`src/rtl/id_stage.sv`:
```
// rtl/id_stage.sv - instruction decode stage with register file, load-use hazard detection and ID/EX register
//
// Decodes the instruction held in IF/ID, reads the 32-entry register file with a
// write-through bypass from writeback, and detects load-use hazards against the
// instruction currently in ID/EX. All decoded results are registered into the
// ID/EX pipeline register every clock.
//
// Ports:
//   clk_i, rst_i             clock, synchronous active-high reset
//   ifid_pc_i, ifid_instr_i  PC and instruction of the instruction in ID
//   flush_i                  squash the instruction in ID (branch taken in EX)
//   wb_regwrite_i/rd_i/data_i  register file write port from writeback
//   pcwrite_o, ifidwrite_o   0 = hold PC / IF/ID for one stall cycle
//   idex_*_o                 ID/EX pipeline register contents
module id_stage #(
  parameter int                DATA_W  = 32,
  parameter logic [DATA_W-1:0] SP_INIT = '0
) (
  input  logic              clk_i,
  input  logic              rst_i,
  input  logic [31:0]       ifid_pc_i,
  input  logic [31:0]       ifid_instr_i,
  input  logic              flush_i,
  input  logic              wb_regwrite_i,
  input  logic [4:0]        wb_rd_i,
  input  logic [DATA_W-1:0] wb_data_i,
  output logic              pcwrite_o,
  output logic              ifidwrite_o,
  output logic [31:0]       idex_pc_o,
  output logic [DATA_W-1:0] idex_rs1_data_o,
  output logic [DATA_W-1:0] idex_rs2_data_o,
  output logic [31:0]       idex_imm_o,
  output logic [4:0]        idex_rs1_o,
  output logic [4:0]        idex_rs2_o,
  output logic [4:0]        idex_rd_o,
  output logic [2:0]        idex_funct3_o,
  output logic              idex_funct7b5_o,
  output logic              idex_regwrite_o,
  output logic              idex_memread_o,
  output logic              idex_memwrite_o,
  output logic              idex_memtoreg_o,
  output logic              idex_branch_o,
  output logic              idex_alusrc_o,
  output logic [1:0]        idex_aluop_o
);

  localparam logic [6:0] OP_R      = 7'b0110011;
  localparam logic [6:0] OP_I      = 7'b0010011;
  localparam logic [6:0] OP_LOAD   = 7'b0000011;
  localparam logic [6:0] OP_STORE  = 7'b0100011;
  localparam logic [6:0] OP_BRANCH = 7'b1100011;

  // Control bundle order: regwrite, memread, memwrite, memtoreg, branch, alusrc, aluop[1:0]
  typedef struct packed {
    logic       regwrite;
    logic       memread;
    logic       memwrite;
    logic       memtoreg;
    logic       branch;
    logic       alusrc;
    logic [1:0] aluop;
  } ctl_t;

  logic [DATA_W-1:0] rf_q [32];

  logic [6:0]        opcode;
  logic [4:0]        rs1, rs2, rd;
  logic [DATA_W-1:0] rs1_data, rs2_data;
  logic [31:0]       imm;
  logic              rs2_used;
  logic              stall;
  ctl_t              dec_ctl;

  ctl_t              ctl_d, ctl_q;
  logic [31:0]       pc_q, imm_q;
  logic [DATA_W-1:0] rs1_data_q, rs2_data_q;
  logic [4:0]        rs1_q, rs2_q, rd_q;
  logic [2:0]        funct3_q;
  logic              funct7b5_q;

  assign opcode = ifid_instr_i[6:0];
  assign rd     = ifid_instr_i[11:7];
  assign rs1    = ifid_instr_i[19:15];
  assign rs2    = ifid_instr_i[24:20];

  always_ff @(posedge clk_i) begin
    if (rst_i) begin
      for (int i = 0; i < 32; i++) begin
        rf_q[i] <= (i == 2) ? SP_INIT : '0;
      end
    end else if (wb_regwrite_i && wb_rd_i != 5'd0) begin
      rf_q[wb_rd_i] <= wb_data_i;
    end
  end

  // Writeback in the same cycle is visible to the reader without waiting for the edge.
  always_comb begin
    rs1_data = rf_q[rs1];
    rs2_data = rf_q[rs2];
    if (wb_regwrite_i && wb_rd_i != 5'd0 && wb_rd_i == rs1) rs1_data = wb_data_i;
    if (wb_regwrite_i && wb_rd_i != 5'd0 && wb_rd_i == rs2) rs2_data = wb_data_i;
    if (rs1 == 5'd0) rs1_data = '0;
    if (rs2 == 5'd0) rs2_data = '0;
  end

  always_comb begin
    dec_ctl  = '0;
    imm      = 32'd0;
    rs2_used = 1'b0;
    case (opcode)
      OP_R: begin
        dec_ctl.regwrite = 1'b1;
        dec_ctl.aluop    = 2'b10;
        rs2_used         = 1'b1;
      end
      OP_I: begin
        dec_ctl.regwrite = 1'b1;
        dec_ctl.alusrc   = 1'b1;
        dec_ctl.aluop    = 2'b11;
        imm              = {{20{ifid_instr_i[31]}}, ifid_instr_i[31:20]};
      end
      OP_LOAD: begin
        dec_ctl.regwrite = 1'b1;
        dec_ctl.memread  = 1'b1;
        dec_ctl.memtoreg = 1'b1;
        dec_ctl.alusrc   = 1'b1;
        imm              = {{20{ifid_instr_i[31]}}, ifid_instr_i[31:20]};
      end
      OP_STORE: begin
        dec_ctl.memwrite = 1'b1;
        dec_ctl.alusrc   = 1'b1;
        rs2_used         = 1'b1;
        imm              = {{20{ifid_instr_i[31]}}, ifid_instr_i[31:25], ifid_instr_i[11:7]};
      end
      OP_BRANCH: begin
        dec_ctl.branch   = 1'b1;
        dec_ctl.aluop    = 2'b01;
        rs2_used         = 1'b1;
        imm              = {{19{ifid_instr_i[31]}}, ifid_instr_i[31], ifid_instr_i[7],
                            ifid_instr_i[30:25], ifid_instr_i[11:8], 1'b0};
      end
      default: begin
        dec_ctl = '0;
      end
    endcase
  end

  // Load-use: the load in EX cannot forward in time, so hold fetch one cycle.
  assign stall = ctl_q.memread && rd_q != 5'd0 &&
                 (rd_q == rs1 || (rs2_used && rd_q == rs2));

  // A flush overrides the stall so the branch target is fetched.
  assign pcwrite_o   = !stall || flush_i;
  assign ifidwrite_o = !stall || flush_i;

  assign ctl_d = (flush_i || stall) ? '0 : dec_ctl;

  always_ff @(posedge clk_i) begin
    if (rst_i) begin
      ctl_q      <= '0;
      pc_q       <= '0;
      imm_q      <= '0;
      rs1_data_q <= '0;
      rs2_data_q <= '0;
      rs1_q      <= '0;
      rs2_q      <= '0;
      rd_q       <= '0;
      funct3_q   <= '0;
      funct7b5_q <= 1'b0;
    end else begin
      ctl_q      <= ctl_d;
      pc_q       <= ifid_pc_i;
      imm_q      <= imm;
      rs1_data_q <= rs1_data;
      rs2_data_q <= rs2_data;
      rs1_q      <= rs1;
      rs2_q      <= rs2;
      rd_q       <= rd;
      funct3_q   <= ifid_instr_i[14:12];
      funct7b5_q <= ifid_instr_i[30];
    end
  end

  assign idex_pc_o       = pc_q;
  assign idex_rs1_data_o = rs1_data_q;
  assign idex_rs2_data_o = rs2_data_q;
  assign idex_imm_o      = imm_q;
  assign idex_rs1_o      = rs1_q;
  assign idex_rs2_o      = rs2_q;
  assign idex_rd_o       = rd_q;
  assign idex_funct3_o   = funct3_q;
  assign idex_funct7b5_o = funct7b5_q;
  assign idex_regwrite_o = ctl_q.regwrite;
  assign idex_memread_o  = ctl_q.memread;
  assign idex_memwrite_o = ctl_q.memwrite;
  assign idex_memtoreg_o = ctl_q.memtoreg;
  assign idex_branch_o   = ctl_q.branch;
  assign idex_alusrc_o   = ctl_q.alusrc;
  assign idex_aluop_o    = ctl_q.aluop;

endmodule
```
`config.mk`:
```
export PLATFORM = asap7
export DESIGN_NAME = id_stage
export DESIGN_NICKNAME = d
export VERILOG_FILES = /design/src/rtl/id_stage.sv
export SDC_FILE = /design/constraint.sdc
export NUM_CORES = 2
export LEC_CHECK = 0
export BUFFER_PORTS_ARGS = -buffer_cell BUFx2_ASAP7_75t_R
export CAP_MARGIN = 15
export CORE_MARGIN = 1
export CORE_UTILIZATION = 44
export CORNER = TC
export CTS_CLUSTER_SIZE = 14
export DETAILED_ROUTE_END_ITERATION = 12
export SLEW_MARGIN = 20
export SYNTH_ARGS = -nofsm -noshare
export SYNTH_HDL_FRONTEND = slang
export SYNTH_SLANG_ARGS = --single-unit
```
`constraint.sdc`:
```
# times in ps, capacitances in fF
create_clock -name clk_i -period 388 [get_ports clk_i]
set_input_delay 58.2 -clock clk_i [delete_from_list [all_inputs] [get_ports clk_i]]
set_output_delay 58.2 -clock clk_i [all_outputs]
set_load 1 [all_outputs]
```
# [Word-level counts from Yosys, hierarchy flattened]
# Memories as Yosys holds them, arrays and structs flattened. A register that Yosys moved wholly into a read port is not among the register bits.
# Index checks and enable logic that the tools add are counted.
[word_totals] memories=1 reg_bits=90 ram_bits=1024 elab_cells=57
[classes] muxes=16 reduce_logical=20 eq_ne=7
[memory_table] name="rf_q" words=32 word_bits=32 read_ports=2 rd_clocked_by_memory_dff=2 wr=32 line="64" text="logic [DATA_W-1:0] rf_q [32];"
[ops] op="32-bit one-hot mux with 3 select lines" count=1
[ops] op="32-bit two-way mux" count=1
[ops] op="32-bit OR reduction" count=1
[ops] op="7-bit by 6-bit equality test with 1-bit output (second input constant)" count=2
[ops] op="1-bit two-way mux" count=12
[ops] op="5-bit equality test" count=2
[ops] op="5-bit logical NOT" count=2
[ops] op="5-bit nonzero test" count=2
[ops] op="3-bit OR reduction" count=3
[ops] op="2-bit OR reduction" count=4
[ops] op="7-bit by 2-bit equality test with 1-bit output (second input constant)" count=1
[ops] op="7-bit by 5-bit equality test with 1-bit output (second input constant)" count=1
[ops] op="7-bit equality test (second input constant)" count=1
[ops] op="2-bit one-hot mux with 3 select lines" count=1
[ops] op="5-bit two-way mux" count=1
[ops] op="1-bit logical AND" count=4
[ops] op="1-bit logical OR" count=3
[ops] op="1-bit logical NOT" count=1

# [Depth between registers and ports, before layout]
[depth] depth_word=8 depth_mapped=10 ltp_nobuf=6

# [Worst setup path before layout]
# OpenSTA, ideal clock, no wires.
[synth_timing] path_kind="input-to-output" from="input port ifid_instr_i[20]" to="output port pcwrite_o" slack_ps=79.4 stages=8 arrival_time_ps=250.4 n_path_buf=4 cell_sequence="BUFx6f -> BUFx12f -> BUFx6f -> XNOR2x1 -> OR5x1 -> AOI211x1 -> NAND2x1 -> BUFx2"
[synth_between] elab_chain_cells=6
[synth_rtl] item="start, declared" line="22" text="input logic [31:0] ifid_instr_i,"
[synth_rtl] item="5-bit equality test" line="150" text="(rd_q == rs1 || (rs2_used && rd_q == rs2));"
[synth_rtl] item="1-bit logical AND" line="150"
[synth_rtl] item="1-bit logical OR" line="150"
[synth_rtl] item="1-bit logical AND" line="149" text="assign stall = ctl_q.memread && rd_q != 5'd0 &&"
[synth_rtl] item="1-bit logical NOT"
[synth_rtl] item="1-bit logical OR"
[synth_rtl] item="end, declared" line="27" text="output logic pcwrite_o,"
# No other way between the ends.

# [Final worst setup path]
[layout_timing] from="input port ifid_instr_i[15]" to="output port pcwrite_o"
[layout_between] elab_chain_cells=5
[layout_rtl] item="5-bit equality test" line="150"
[layout_rtl] item="1-bit logical OR" line="150"
[layout_rtl] item="1-bit logical AND" line="149"
[layout_rtl] item="1-bit logical NOT" line="153" text="assign pcwrite_o = !stall || flush_i;"
[layout_rtl] item="1-bit logical OR" line="153"
# No other way between the ends.

==> metrics.yaml <==
finish:
  syn2layout_area_growth_pct: 8.177
  layout.nets: 7723
  drive_gt1_share_pct: 39.33
  fill_cells: 10389
  fin_cells: 8048
  diodes: 0
  seqCellArea_um2: 328.6
  multi_input_area_um2: 509.7
timing:
  grt_setup_unrepaired: "true"
  holdWs_ps: 16.68
  maxSlewViolCount: 0
  final.setup.worst_slack_ps: 1.028
  period_share_pct: 99.74
  max_freq_ghz: 2.584
  setup_viol: 0
  finClkSkew_ps: 10.93
  worstMarginPinSlew_ps: 272.9
  fin_crit_ps: 387.0
  max_slew_margin_pct: 14.73
  totalNegativeSetupSlack_ps: 0
  hold_viol: 0
global_route:
  grt.total_usage_pct: 17.12
  grt_pass1_wl_mm: 46.40
  first_global_vias: 63626
  gr-total-overflow: 0
  grt_max_degree: 214
yosys:
  synth-compound-area-share_pct: 39.20
  syn-num-nets: 7606
  mappedNetlistArea_um2: 930.3
  synthAdderAreaFrac_pct: 0
  synth_comb_area_leader: "compound AO/OA/AOI/OAI gates"
  ys_types: 43
  ys.warnings.count: 1
  yosys.area_share.simple_pct: 15.24
  syn_avg_cell_area_um2: 0.1240
  yosys_most_used_dff: "DFFHQNx1"
  synthArstFlopShare_pct: 0
  seq_area_frac_synth_pct: 35.33
  synth_xor_area_share_pct: 0.3479
  synth_cells: 7501
  ys_seq_elements: 1127
setup_path:
  rr_startpoint: "idex_rd_o[4]"
  crit_path_start_kind: "input port"
  max_stage_delay_ps: 48
  crit_path_end_kind: "output pin"
  path_max_fanout: 41
  cp.required_ps: 330
  critPathArrivalTime_ps: 329
  crit_chain: "BUFx2 > BUFx8 > BUFx6f > XNOR2x2 > OR5x1 > AOI211x1 > NAND2x1 > BUFx3"
  startpoint: "ifid_instr_i[15]"
  crit_buf_inv: 4
  slowest_stage: "OR5x1"
  crit_type: "in -> out"
  crit_family: "buffers and inverters"
power:
  irDropWorstVdd_mv: 4.841
  power_density_mw_per_mm2: 8455
  power.total_w: 0.008509
  leakagePower_nw: 1030
place:
  portBuffers: 261
  place.gp.congestion: 0.6304
  dpl.hpwl_mm: 22.40
  dp_slack_ps: -0.8648
  place_inst: 7791
clock_network:
  clk_path_buf_depth: 3
  cts-root-buf: "BUFx16f"
  htree_levels: 3
  cts_tree: "done"
  cts_sinks: 1127
  path_clk_slew_ps: 13
  clock_latency_ps: 101
  cts_inserted_buffers: 90
detailed_routing:
  vias: 79050
  firstDrtPassIters: 5
  ant_nets: 0
  wl_per_cell_um: 4.290
  via_per_inst: 9.822
  drt_iter0_drc: 2180
  wl_mm: 34.52
  drc: 0
  routedLengthm2_mm: 11.63
  wl_m3_mm: 15.96
  wl_m4_mm: 5.900
die:
  coreArea_mm2: 0.002109
  std_cell_rows: 170
  dieArea_mm2: 0.002302
  ioPinCount: 262
  start_util_pct: 44.10
  die_h_um: 47.98
  dieWidth_um: 47.98
worst_hold_path:
  hp-class: "in -> reg"
  min-delay-start: "ifid_instr_i[10]"
run_status:
  status: "finished clean"
flow_run:
  max_cap_violations: 0
power by group:
part	leakage, nW	internal [W]	total, W	switching (W)
registers	248	0.00356	0.00362	0.0000634
logic	717	0.000516	0.00123	0.000712
clock network	65.3	0.00232	0.00366	0.00134
total	1030	0.00639	0.00851	0.00211
worst reg2reg max path, stage by stage (launching register included):
cell and delay (ps):
DFFHQNx1 57, XNOR2x2 39, OR3x1 28, OR5x1 40, AOI211x1 26, BUFx3 26, NOR3x1 20, BUFx3 32
AND3x1 18, BUFx2 19
sequential cells by signal (all words and copies together) (netlist names):
name,cells
rf_q,992
idex_pc_o,32
idex_rs1_data_o,32
idex_rs2_data_o,32
idex_imm_o,13
idex_rd_o,5
idex_rs1_o,5
idex_rs2_o,5
idex_funct3_o,3
idex_aluop_o,2
idex_alusrc_o,1
idex_branch_o,1
idex_funct7b5_o,1
idex_memread_o,1
idex_memwrite_o,1
idex_regwrite_o,1
Yosys cell counts (11+ instances only):
master    number  area share, %
OAI21x1      760            9.5
AO21x1       506            4.8
AO32x1       242            3.0
BUFx2        763            6.0
AO222x2       14           0.26
OA211x2      521            6.5
BUFx3         85           0.80
AO22x1        28           0.39
XNOR2x2       18           0.31
AND5x1        24           0.30
NAND2x1      717            6.7
AOI22x1       62           0.97
AND3x1        54           0.51
AND4x1        24           0.26
AO221x1       65            1.0
BUFx6f        11           0.17
AOI221x1      12           0.26
AOI211x1      15           0.28
INVx1        597            2.8
OA21x2       993             11
OR4x1         95            1.0
OR3x1        169            1.6
AO33x2        47           0.74
DFFHQNx1    1127             35
AND2x2       359            3.4
OA33x2        15           0.24
NOR2x1       105           0.99
AOI21x1       20           0.25
OR2x2         24           0.23
kinds of logic (layout without fill, tap and decap cells):
group / Yosys count / after routing
AO/OA/AOI/OAI: 3302 / 3302
XOR/XNOR: 20 / 20
buffers and inverters: 1467 / 1588
flip-flops: 1127 / 1127
AND/OR/NAND/NOR: 1585 / 1585
worst paths after layout:
path,slack (ps),end,depth (start not counted)
min,17,idex_imm_o[3],4
max reg2reg,80,idex_branch_o,9
min reg2reg,67,rf_q[2][29],2
max,1,pcwrite_o,8
layout by cell type, fill, tap and decap left out, drive strengths merged, types with 30 or more instances in the layout:
cell type  netlist  layout
AND2           360     360
AND3            54      54
AO21           506     506
AO22            30      30
AO221           65      65
AO32           242     242
AO33            47      47
AOI22           62      62
BUF            866     984
DFFHQN        1127    1127
INV            601     604
NAND2          723     723
NOR2           106     106
OA21           993     993
OA211          521     521
OAI21          760     760
OR3            169     169
OR4             95      95
cell type report:
class	count	share of cell area, %
Timing Repair Buffer	891	8.836
Inverter	601	2.648
Clock inverter	3	0.04057
Clock buffer	93	3.938
Tap cell	426	1.234
Multi-Input combinational cell	4907	50.65
Sequential cell	1127	32.66
metrics by stage:
| stage | util [%] | cell area, um2 |
|---|---|---|
| 3_5_place_dp | 45.22 | 953.9 |
| 5_1_grt | 47.71 | 1006 |
| 2_1_floorplan | - | 930.3 |
| 6_report | 47.71 | 1006 |
| 4_1_cts | 47.67 | 1006 |
| 3_3_place_gp | 45.22 | 953.9 |
layer usage:
layer	vias up	GRT usage [%]	part of all wire [%]
M7	-	0	0.0087
M6	2	0.02126	0.064
M5	24	3.152	2.9
M4	744	8.014	17
M3	7450	33.62	46
M2	44219	39.00	34
M1	26611	-	-
repair_timing:
action                                  4_1_cts  5_1_grt
setup buffers                                 3        1
gates cloned                                  0        1
resized for setup                             2        0
pin swaps                                     5        2
hold buffers                                155        0
endpoints found under the setup margin        2        2
endpoints found under the hold margin        75        0
Note: power is estimated with default switching activity, not from simulation.
